[config.mk]
export PLATFORM = ihp-sg13g2
export DESIGN_NAME = mac_accum_seq
export DESIGN_NICKNAME = d
export VERILOG_FILES = /design/src/rtl/mac_accum_seq.sv
export SDC_FILE = /design/constraint.sdc
export NUM_CORES = 1
export LEC_CHECK = 0
export BUFFER_PORTS_ARGS = -buffer_cell sg13g2_buf_1
export CAP_MARGIN = 5
export CORE_MARGIN = 35
export CORE_UTILIZATION = 25
export DETAILED_ROUTE_END_ITERATION = 7
export PLACE_DENSITY = 0.39
export SYNTH_ARGS = -nofsm -noshare
export SYNTH_HDL_FRONTEND = slang
export SYNTH_SLANG_ARGS = --single-unit
[constraint.sdc]
create_clock -name clk -period 2.58 [get_ports clk]
set_input_delay 0.258 -clock clk [delete_from_list [all_inputs] [get_ports clk]]
set_output_delay 0.258 -clock clk [all_outputs]
set_load 0.005 [all_outputs]
[src/rtl/mac_accum_seq.sv]
// mac_accum_seq
// Accumulates a programmable number of consecutive signed products from the
// multiply-add stage into a wider saturating accumulator. Each completed sum
// goes into a 2-entry output buffer that the consumer drains.
//
// Ports:
//   clk        rising-edge clock
//   rst        synchronous active-high reset
//   cfg_len    terms per sum minus one, sampled on the first term of a group
//   in_valid   product valid this cycle (no back-pressure toward the multiplier)
//   in_p       signed product
//   out_valid  buffer head holds a completed sum
//   out_ready  consumer takes the head when high together with out_valid
//   out_sum    signed completed sum (possibly clamped)
//   out_sat    saturation happened somewhere in this sum's group
//   busy       a group is partially accumulated (state ACCUM)
//   err_ovf    sticky: a completed sum was dropped because the buffer was full
//
// Handshake: a transfer happens on a rising edge where out_valid and
// out_ready are both high; out_valid never depends on out_ready, and
// out_sum/out_sat stay stable while out_valid is high and out_ready low.
module mac_accum_seq #(
    parameter int P_WIDTH   = 44,
    parameter int ACC_WIDTH = 52,
    parameter int CNT_WIDTH = 8
) (
    input  logic                 clk,
    input  logic                 rst,
    input  logic [CNT_WIDTH-1:0] cfg_len,
    input  logic                 in_valid,
    input  logic [P_WIDTH-1:0]   in_p,
    output logic                 out_valid,
    input  logic                 out_ready,
    output logic [ACC_WIDTH-1:0] out_sum,
    output logic                 out_sat,
    output logic                 busy,
    output logic                 err_ovf
);

    typedef enum logic {
        ST_IDLE  = 1'b0,
        ST_ACCUM = 1'b1
    } state_t;

    localparam logic [ACC_WIDTH-1:0] ACC_MAX = {1'b0, {(ACC_WIDTH-1){1'b1}}};
    localparam logic [ACC_WIDTH-1:0] ACC_MIN = {1'b1, {(ACC_WIDTH-1){1'b0}}};

    state_t               r_state;
    logic [ACC_WIDTH-1:0] r_acc;
    logic [CNT_WIDTH-1:0] r_cnt;
    logic [CNT_WIDTH-1:0] r_len;
    logic                 r_sat;

    logic [ACC_WIDTH-1:0] r_head_sum;
    logic                 r_head_sat;
    logic [ACC_WIDTH-1:0] r_tail_sum;
    logic                 r_tail_sat;
    logic [1:0]           r_count;
    logic                 r_err_ovf;

    state_t               w_next_state;
    logic [ACC_WIDTH:0]   w_sum_wide;
    logic                 w_ovf;
    logic [ACC_WIDTH-1:0] w_sum_clamped;
    logic [ACC_WIDTH-1:0] w_acc_next;
    logic [CNT_WIDTH-1:0] w_cnt_next;
    logic [CNT_WIDTH-1:0] w_len_next;
    logic                 w_sat_next;
    logic                 w_push;
    logic [ACC_WIDTH-1:0] w_push_sum;
    logic                 w_push_sat;
    logic                 w_pop;
    logic                 w_accept;

    // The accumulator is held at zero in IDLE, so one adder serves both the
    // first term of a group and every later term. One guard bit catches
    // signed overflow: the top two bits of the wide sum disagree.
    assign w_sum_wide = {r_acc[ACC_WIDTH-1], r_acc}
                      + {{(ACC_WIDTH+1-P_WIDTH){in_p[P_WIDTH-1]}}, in_p};
    assign w_ovf         = w_sum_wide[ACC_WIDTH] ^ w_sum_wide[ACC_WIDTH-1];
    assign w_sum_clamped = !w_ovf ? w_sum_wide[ACC_WIDTH-1:0]
                         : (w_sum_wide[ACC_WIDTH] ? ACC_MIN : ACC_MAX);

    always_comb begin
        w_next_state = r_state;
        w_acc_next   = r_acc;
        w_cnt_next   = r_cnt;
        w_len_next   = r_len;
        w_sat_next   = r_sat;
        w_push       = 1'b0;
        w_push_sum   = w_sum_clamped;
        w_push_sat   = r_sat | w_ovf;
        case (r_state)
            ST_IDLE: begin
                if (in_valid) begin
                    if (cfg_len == '0) begin
                        w_push = 1'b1;
                    end else begin
                        w_len_next   = cfg_len;
                        w_acc_next   = w_sum_clamped;
                        w_cnt_next   = {{(CNT_WIDTH-1){1'b0}}, 1'b1};
                        w_sat_next   = w_ovf;
                        w_next_state = ST_ACCUM;
                    end
                end
            end
            ST_ACCUM: begin
                if (in_valid) begin
                    if (r_cnt == r_len) begin
                        w_push       = 1'b1;
                        w_acc_next   = '0;
                        w_cnt_next   = '0;
                        w_sat_next   = 1'b0;
                        w_next_state = ST_IDLE;
                    end else begin
                        w_acc_next = w_sum_clamped;
                        w_cnt_next = r_cnt + 1'b1;
                        w_sat_next = r_sat | w_ovf;
                    end
                end
            end
            default: w_next_state = ST_IDLE;
        endcase
    end

    always_ff @(posedge clk) begin
        if (rst) begin
            r_state <= ST_IDLE;
            r_acc   <= '0;
            r_cnt   <= '0;
            r_len   <= '0;
            r_sat   <= 1'b0;
        end else begin
            r_state <= w_next_state;
            r_acc   <= w_acc_next;
            r_cnt   <= w_cnt_next;
            r_len   <= w_len_next;
            r_sat   <= w_sat_next;
        end
    end

    // Output buffer: head is the visible entry, tail the second slot.
    // A push into a full buffer is still accepted when the head pops in
    // the same cycle.
    assign w_pop    = (r_count != 2'd0) && out_ready;
    assign w_accept = w_push && ((r_count != 2'd2) || w_pop);

    always_ff @(posedge clk) begin
        if (rst) begin
            r_head_sum <= '0;
            r_head_sat <= 1'b0;
            r_tail_sum <= '0;
            r_tail_sat <= 1'b0;
            r_count    <= 2'd0;
            r_err_ovf  <= 1'b0;
        end else begin
            if (w_push && !w_accept) begin
                r_err_ovf <= 1'b1;
            end
            if (w_pop) begin
                if (r_count == 2'd2) begin
                    r_head_sum <= r_tail_sum;
                    r_head_sat <= r_tail_sat;
                    if (w_accept) begin
                        r_tail_sum <= w_push_sum;
                        r_tail_sat <= w_push_sat;
                    end
                end else if (w_accept) begin
                    r_head_sum <= w_push_sum;
                    r_head_sat <= w_push_sat;
                end
            end else if (w_accept) begin
                if (r_count == 2'd0) begin
                    r_head_sum <= w_push_sum;
                    r_head_sat <= w_push_sat;
                end else begin
                    r_tail_sum <= w_push_sum;
                    r_tail_sat <= w_push_sat;
                end
            end
            r_count <= r_count + {1'b0, w_accept} - {1'b0, w_pop};
        end
    end

    assign out_valid = (r_count != 2'd0);
    assign out_sum   = r_head_sum;
    assign out_sat   = r_head_sat;
    assign busy      = (r_state == ST_ACCUM);
    assign err_ovf   = r_err_ovf;

endmodule

# Word-level counts from Yosys, hierarchy flattened
# Index checks and enable logic that the tools add are counted.
# Widths: inputs -> output; s select.
op_classes:
  n_div: 0
  muxes: 45
  n_shift: 0
  n_lt_le_gt_ge: 0
  n_reduce_logical: 15
  n_addsub: 4
  multipliers: 0
  eq_ne: 9
  bitwise: 4
op_table:
  columns: ["operator", "count"]
  rows:
  - ["$mux 52", 15]
  - ["$pmux 52 s2", 1]
  - ["$add 52x44->53", 1]
  - ["$mux 8", 4]
  - ["$mux 1", 21]
  - ["$pmux 8 s2", 1]
  - ["$ne 2x2->1 const B", 6]
  - ["$reduce_and 3->1", 3]
  - ["$add 8x1->8 const B", 1]
  - ["$eq 8x8->1", 1]
  - ["$logic_not 8->1", 1]
  - ["$reduce_bool 2->1", 4]
  - ["$pmux 1 s2", 3]
  - ["$reduce_and 4->1", 1]
  - ["$logic_and 1x1->1", 3]
  - ["$add 2x1->2", 1]
  - ["$eq 2x2->1 const B", 1]
  - ["$logic_not 2->1", 1]
  - ["$ne 2x1->1 const B", 1]
  - ["$not 1->1", 2]
  - ["$sub 2x1->2", 1]
  - ["$logic_not 1->1", 1]
  - ["$logic_or 1x1->1", 1]
  - ["$or 1x1->1", 1]
  - ["$xor 1x1->1", 1]
word_totals:
  reg_bits: 179
  inputBits: 56
  word_cells: 88
  output_inout_bits: 56
  latchBits: 0
  rom_bits: 0
  ramBits: 0
  n_memories: 0

# Logic depth before layout (Yosys ltp)
# Gate-level depths: netlist (run 1).
depth:
  depth_word: 8
  mapped_depth: 17
  ltp_nobuf: 13

# Worst setup path before layout (run 1)
# Ideal clock, no wire load.
synth_timing:
  path_type: "input-to-reg"
  from: "in in_p[12]"
  to: "reg r_head_sum[46] (netlist: out_sum[46])"
  setup_slack_ps: 390
  path_buffers: 1
  cell_stages: 14
  arrival_time_ps: 2055
  setup_time_ps: 134
  cell_sequence: "buf_16 > xnor2_1 > nor4_1 > a221oi_1 > nor2_2 > o21ai_1 > a21oi_2 > nor4_1 > nor3_2 > o21ai_1 > mux2_1 > xnor2_1 > a21oi_2 > nor4_2"
synth_between:
  elab_chain_cells: 6
synth_rtl:
  columns: ["element", "line", "text"]
  rows:
  - ["from (decl)", "31", "input logic [P_WIDTH-1:0] in_p,"]
  - ["$add 52x44->53 *", "79", "+ {{(ACC_WIDTH+1-P_WIDTH){in_p[P_WIDTH-1]}}, in_p};"]
  - ["$mux 52 or $xor 1x1->1 (tied branches)", "82, 80", null]
  - ["$mux 52 *", "81", "assign w_sum_clamped = !w_ovf ? w_sum_wide[ACC_WIDTH-1:0]"]
  - ["$mux 52, on equally long branches", "173, 168", null]
  - ["$mux 52, on equally long branches", "172, 161", null]
  - ["$mux 52 *", "160", "if (w_pop) begin"]
  - ["to (signal assigned)", "162", "r_head_sum <= r_tail_sum;"]
  - ["to (signal assigned)", "169", "r_head_sum <= w_push_sum;"]
  - ["to (signal assigned)", "174", "r_head_sum <= w_push_sum;"]
  - ["to (decl)", "54", "logic [ACC_WIDTH-1:0] r_head_sum;"]
# Every way passes the cells marked *; elsewhere a longest branch is shown, timed or not. The select of a mux whose other input is x is not followed.
# A chain may end at the register's enable or synchronous reset.

# Final worst setup path (run 1)
layout_timing:
  from: "reg r_acc[4]"
  to: "reg r_acc[29]"
layout_between:
  elab_chain_cells: 6
layout_rtl:
  columns: ["element", "line", "text"]
  rows:
  - ["from (decl)", "49", "logic [ACC_WIDTH-1:0] r_acc;"]
  - ["from (signal assigned)", "135", "r_acc <= w_acc_next;"]
  - ["$add 52x44->53 *", "79", null]
  - ["$mux 52 or $xor 1x1->1 (tied branches)", "82, 80", null]
  - ["$mux 52 *", "81", null]
  - ["$mux 52, on equally long branches", "109, 96", null]
  - ["$mux 52, on equally long branches", "108, 95", null]
  - ["$pmux 52 s2 *", "93", "case (r_state)"]
# Marks and branches as above.

==> results of run 1 <==
==> cell usage in the layout (no fill, tap or decap), types with 63 or more instances in the layout <==
| master | n |
|---|---|
| a21oi_1 | 119 |
| a22oi_1 | 77 |
| buf_1 | 308 |
| dfrbpq_1 | 178 |
| inv_1 | 69 |
| nand2_1 | 171 |
| nor2_1 | 229 |
| nor3_1 | 68 |
| o21ai_1 | 132 |
| tiehi | 179 |
| xnor2_1 | 63 |
==> timing repair <==
action | 4_1_cts | 5_1_grt
hold endpoints to repair | 0 | 0
setup buffers | 0 | 18
hold buffers | 0 | 0
setup endpoints to repair | 0 | 96
gates resized for setup | 0 | 23
==> per-layer routing <==
metal,wire length (µm),share of wire,up-vias
Metal5,0,0,-
Metal3,30200,0.50,141
Metal2,28800,0.48,5200
Metal1,-,-,6019
Metal4,862,0.014,0
==> power groups by stage <==
stage	Clock (mW)	Combinational (mW)	Sequential (mW)
2_1_floorplan	0	0.945	4.08
3_3_place_gp	0	1.42	4.13
3_5_place_dp	0	1.41	4.13
4_1_cts	3.96	1.41	4.11
5_1_grt	4.11	1.61	4.12
6_report	3.90	1.43	4.10
==> through the flow <==
| step | utilization | std cells | instance area, µm² | worst slack, ps | setup TNS (ps) |
|---|---|---|---|---|---|
| floorplan | - | 1675 | 22500 | 390 | 0 |
| global placement | 0.289 | 1903 | 24200 | -21.7 | -44.5 |
| detailed placement | 0.289 | 1903 | 24200 | -56.2 | -266 |
| CTS | 0.317 | 1965 | 26400 | 65.4 | 0 |
| global route | 0.320 | 1982 | 26700 | -51.3 | -137 |
| finish | 0.320 | 1982 | 26700 | 181 | 0 |
==> path summary, 6_finish.rpt <==
path                to  depth (start not counted)
min               busy                          3
min reg2reg    err_ovf                          2
max reg2reg  r_acc[29]                         16
max          r_acc[29]                         16
==> worst max-delay path: cells and delay by family (launching register included) <==
kind / cells / cell delay (ps)
simple gates: 5 / 570
xor+xnor: 1 / 210
buf+inv: 4 / 450
compound gates: 6 / 800
flops: 1 / 240
==> state kept, by name, summed over array words and instances, names as in the netlist <==
name,flops
out_sum,52
r_acc,52
r_tail_sum,52
r_cnt,8
r_len,8
r_count,2
busy,1
err_ovf,1
out_sat,1
r_sat,1
r_tail_sat,1
==> area by class of cell <==
class,count,area share
inverter,58,0.0122
timing repair buffer,365,0.112
tie,179,0.0486
multi-input combinational,1139,0.414
clock buffer,49,0.0832
sequential,179,0.328
clock inverter,13,0.00265
==> cells by family (layout without fill, tap and decap cells) <==
| kind of cell | count (synthesis) | in the layout | synth area share |
|---|---|---|---|
| other cells | 1 | 179 | 0.000342 |
| xor+xnor | 97 | 97 | 0.0664 |
| mux | 29 | 29 | 0.0249 |
| compound gates | 375 | 375 | 0.177 |
| simple gates | 638 | 638 | 0.248 |
| buf+inv | 178 | 485 | 0.0694 |
| flops | 179 | 179 | 0.414 |
==> impl_metrics.py, run 1 <==
metrics = {
    "worst_setup_path": {
        "crit_start": "r_acc[4]",
        "r2r_start": "r_acc[4]",
        "cpMaxStageDelayCell": "dfrbpq_1",
        "cp.required_ps": 2760,
        "path_max_fanout": 5,
        "r2r_slack_ps": 180,
        "worst_setup_path_end_kind": "flop",
        "criticalPathCategory": "reg2reg",
        "crit_chain": "nor2_1 -> nor4_2 -> a221oi_1 -> nand3b_1 -> nand3_1 -> buf_4 -> a21oi_1 -> buf_1 -> a221oi_1 -> nor2_1 -> buf_2 -> o21ai_1 -> xor2_1 -> buf_2 -> a21oi_1 -> o21ai_1",
        "max_stage_delay_ps": 240,
        "startpoint_type": "flop",
        "arrival_ps": 2580,
    },
    "hold_path": {
        "worstHoldStart": "in_valid",
        "hold_class": "in2reg",
    },
    "sta": {
        "finalHoldViolCount": 0,
        "fin_worst_skew_ps": 44.5,
        "relSlewSlack": 0.848,
        "finalSetupViolations": 0,
        "final-max-slew-violation-count": 0,
        "drv_fanout": 1,
        "worst_pin_slew_ps": 381,
        "grt_setup_unrepaired": "true",
        "fin_crit_sh": 0.930,
        "max_freq_mhz": 417,
        "fin_crit_ps": 2400,
        "whs_ps": 163,
    },
    "synthesis": {
        "ys_ff_latch": 179,
        "ys_warn_count": 1,
        "yosysSeqAreaShare": 0.414,
        "yosys-top-cells-count": "nor2_1, dfrbpq_1, nand2_1",
        "syn_area_um2": 21200,
        "syn_area_per_cell_um2": 14.2,
        "synthCells": 1497,
        "yosysMostFrequentCell": "nor2_1",
        "netlist-cell-type-count": 38,
        "synthTopCellsByArea": "dfrbpq_1, nor2_1, nand2_1",
        "synth_area_leader_cell": "dfrbpq_1",
        "synthFlopType": "dfrbpq_1",
        "synth_top_area_share": 0.414,
    },
    "power_and_ir_drop": {
        "power_density_nw_per_um2": 353,
        "p_int_mw": 7.34,
        "pwr-share-seq": 0.435,
        "combPwrFrac": 0.151,
        "peakVddDrop_mv": 8.56,
        "p_clk_frac": 0.414,
        "finalPower_mw": 9.43,
        "netSwitchingFraction": 0.222,
        "leakage_nw": 3650,
        "p_switching_mw": 2.09,
    },
    "drt": {
        "first_pass_iters": 5,
        "drc_errors": 0,
        "vias": 11400,
        "wl_per_cell_um": 30.2,
        "drtIter0Drc": 532,
        "wirelength_um": 59900,
        "ant_nets": 0,
        "via_per_inst": 5.73,
    },
    "outcome": {
        "outcome": "complete, but fails checks",
        "violations": "fanout limit",
    },
    "grt": {
        "metal2_usage": 0.128,
        "grt_max_degree": 17,
        "grt_pass1_vias": 12000,
        "antenna_found_initial": 0,
        "use_metal3": 0.110,
        "track_usage": 0.0595,
        "grt_use_metal4": 0.000381,
        "grt_pass1_wl_um": 87900,
        "busiest_layer": "Metal2",
        "gr-total-overflow": 0,
    },
    "clocking": {
        "htree_levels": 5,
        "clk_pin_slew_ps": 20,
        "clock_sinks": 179,
        "clockBufferDepth": 3,
        "clock_latency_ps": 340,
        "cts_tree": "built",
        "cts_root_buf": "buf_16",
        "numCtsBuffers": 49,
    },
    "placed_design": {
        "place.gp.congestion": 0.510,
        "hpwl_um": 48400,
        "io_buffers": 111,
    },
    "final_layout": {
        "nFillCells": 5713,
        "syn2layout_area_growth_pct": 26.1,
        "drive_gt1_frac": 0.0686,
        "diodes": 0,
        "multi_input_area_um2": 11100,
        "num-nets-final": 2027,
        "seq_area_um2": 8770,
    },
    "job": {
        "drv_cap": 0,
    },
    "floorplanning": {
        "dieArea_um2": 130000,
        "die_w_um": 361,
        "initial_utilization": 0.254,
        "rows": 76,
        "n_tap_cell": 0,
        "die_h_um": 361,
        "fp.coreArea_um2": 83600,
        "num_io_pins": 112,
    },
}
(Power assumes the default switching activity.)
==> run 2, diff against run 1 <==
--- a/config.mk
+++ b/config.mk
@@ -10,7 +10,7 @@
 export CORE_MARGIN = 35
 export CORE_UTILIZATION = 25
 export DETAILED_ROUTE_END_ITERATION = 7
-export PLACE_DENSITY = 0.39
+export PLACE_DENSITY = 0.47
 export SYNTH_ARGS = -nofsm -noshare
 export SYNTH_HDL_FRONTEND = slang
 export SYNTH_SLANG_ARGS = --single-unit
==> run 2 against run 1 <==
Effect of this change:
- the flow still finishes with violations (fanout limit)
- combinational power increased by 3%
- critical path depth increased by 2
- register-to-register slack got worse by 80 ps
- sequential power about the same
- maximum frequency decreased by 3.3%
- non-clock buffer count decreased by 6
- global-route usage decreased by 0.28 points
- hold slack improved by 3.8 ps
- total power increased by 0.52%
- clock power about the same
- critical path type unchanged
- largest cell class unchanged
==> impl_metrics.py, run 2 (synthesized netlist as in run 1, its figures left out) <==
metrics = {
    "outcome": {
        "outcome": "complete, but fails checks",
        "violations": "fanout limit",
    },
    "grt": {
        "antenna_found_initial": 0,
        "track_usage": 0.0567,
        "grt_pass1_wl_um": 85500,
        "grt_pass1_vias": 12000,
        "gr-total-overflow": 0,
        "grt_max_degree": 17,
    },
    "final_layout": {
        "multi_input_area_um2": 11300,
        "syn2layout_area_growth_pct": 28.3,
        "instances_no_fill": 1976,
        "final_common_cell": "buf_1",
        "drive_gt1_frac": 0.106,
        "num-nets-final": 2021,
        "nFillCells": 5628,
        "seq_area_um2": 8780,
        "diodes": 0,
        "final_cell_mix": "buf_1, nor2_1, tiehi",
    },
    "drt": {
        "first_pass_iters": 4,
        "via_per_inst": 5.72,
        "ant_nets": 0,
        "drtIter0Drc": 408,
        "vias": 11300,
        "drc_errors": 0,
        "wl_per_cell_um": 29.1,
        "wirelength_um": 57500,
    },
    "clocking": {
        "clockBufferDepth": 3,
        "htree_levels": 5,
        "cts_root_buf": "buf_16",
        "cts_tree": "built",
        "numCtsBuffers": 49,
        "hold_buffers": 0,
        "clock_latency_ps": 320,
        "clk_pin_slew_ps": 20,
        "clock_sinks": 179,
    },
    "sta": {
        "fin_worst_skew_ps": 38.5,
        "fin_crit_sh": 0.962,
        "worst_pin_slew_ps": 637,
        "finalHoldViolCount": 0,
        "drv_fanout": 1,
        "grt_setup_unrepaired": "true",
        "final-max-slew-violation-count": 0,
        "relSlewSlack": 0.746,
        "whs_ps": 167,
        "max_freq_mhz": 403,
        "worst_slack_ps": 97.9,
        "finalSetupViolations": 0,
        "fin_crit_ps": 2480,
    },
    "power_and_ir_drop": {
        "combPwrFrac": 0.156,
        "p_clk_frac": 0.411,
        "netSwitchingFraction": 0.223,
        "p_int_mw": 7.36,
        "p_switching_mw": 2.11,
        "pwr-share-seq": 0.434,
        "leakage_nw": 3640,
        "peakVddDrop_mv": 18.0,
        "power_density_nw_per_um2": 349,
    },
    "worst_setup_path": {
        "cp.required_ps": 2770,
        "path_max_fanout": 4,
        "startpoint_type": "flop",
        "crit_top_cell": "buf_2",
        "worst_setup_path_end_kind": "flop",
        "criticalPathCategory": "reg2reg",
        "path_buf_inv": 5,
        "arrival_ps": 2680,
        "max_stage_delay_ps": 190,
        "crit_chain": "xnor2_1 -> nor4_2 -> buf_2 -> a221oi_1 -> buf_2 -> nor4_2 -> o21ai_1 -> buf_2 -> a21oi_2 -> nor4_2 -> nor3_2 -> buf_2 -> a22oi_1 -> buf_2 -> o21ai_1 -> o21ai_1 -> a21oi_2 -> o21ai_1",
        "cpLargestDelayFamily": "compound AO/OA/AOI/OAI gates",
        "cpMaxStageDelayCell": "dfrbpq_1",
    },
    "floorplanning": {
        "die_h_um": 361,
        "n_tap_cell": 0,
        "fp.coreArea_um2": 83600,
        "dieArea_um2": 130000,
        "initial_utilization": 0.254,
        "rows": 76,
        "die_w_um": 361,
        "num_io_pins": 112,
    },
    "placed_design": {
        "place.gp.congestion": 0.505,
        "hpwl_um": 46600,
        "io_buffers": 111,
        "dp_cells": 1890,
        "pre_cts_slack_ps": -102,
    },
    "hold_path": {
        "hold_class": "in2reg",
    },
    "job": {
        "drv_cap": 0,
    },
}
[run 2: changes by cell type in the layout (fill, tap and decap cells not counted), sizes merged]
cell and change:
buf -6
[run 2: final cells by class]
type                       count  share of cell area
timing repair buffer         359               0.119
clock inverter                13             0.00260
tie                          179              0.0478
sequential                   179               0.323
clock buffer                  49              0.0817
multi-input combinational   1139               0.414
inverter                      58              0.0120
[run 2: timing repair]
item,in CTS,in global routing
pin swaps,7,79
gates resized for setup,2,104
endpoints found under the setup margin,3,156
setup buffers,2,27
endpoints found under the hold margin,0,0
[run 2: per-layer routing]
| layer | global-route usage | vias up | routed length [µm] |
|---|---|---|---|
| Metal5 | 0 | - | 0 |
| Metal1 | - | 6010 | - |
| Metal3 | 0.108 | 139 | 29700 |
| Metal2 | 0.119 | 5162 | 27000 |
| Metal4 | 0.000540 | 0 | 804 |
[run 2: through the flow]
step / util / total power [mW] / cell area, µm² / setup TNS, ps
floorplan: - / 5.02 / 22500 / 0
global placement: 0.290 / 5.52 / 24200 / -169
detailed placement: 0.290 / 5.52 / 24200 / -577
CTS: 0.318 / 9.46 / 26500 / 0
global route: 0.325 / 9.87 / 27200 / -5070
finish: 0.325 / 9.48 / 27200 / 0
[run 2: worst min-delay path, stage by stage]
cell	delay, ps
buf_1	70
nand2_1	60
a21oi_1	60
[run 2: power groups by stage]
stage | Clock [mW] | Sequential, mW | Combinational, mW
4_1_cts | 3.95 | 4.11 | 1.40
3_5_place_dp | 0 | 4.14 | 1.39
5_1_grt | 4.09 | 4.13 | 1.65
2_1_floorplan | 0 | 4.08 | 0.945
6_report | 3.89 | 4.11 | 1.48
3_3_place_gp | 0 | 4.13 | 1.39
[run 2: worst paths after layout]
check | end | start | slack, ps | cells after the start
worst max-delay path | out_sum[48] | r_acc[5] | 100 | 18
worst max register to register | out_sum[48] | r_acc[5] | 100 | 18
worst min register to register | out_sum[40] | out_sum[40] | 290 | 2
worst min-delay path | busy | in_valid | 170 | 3
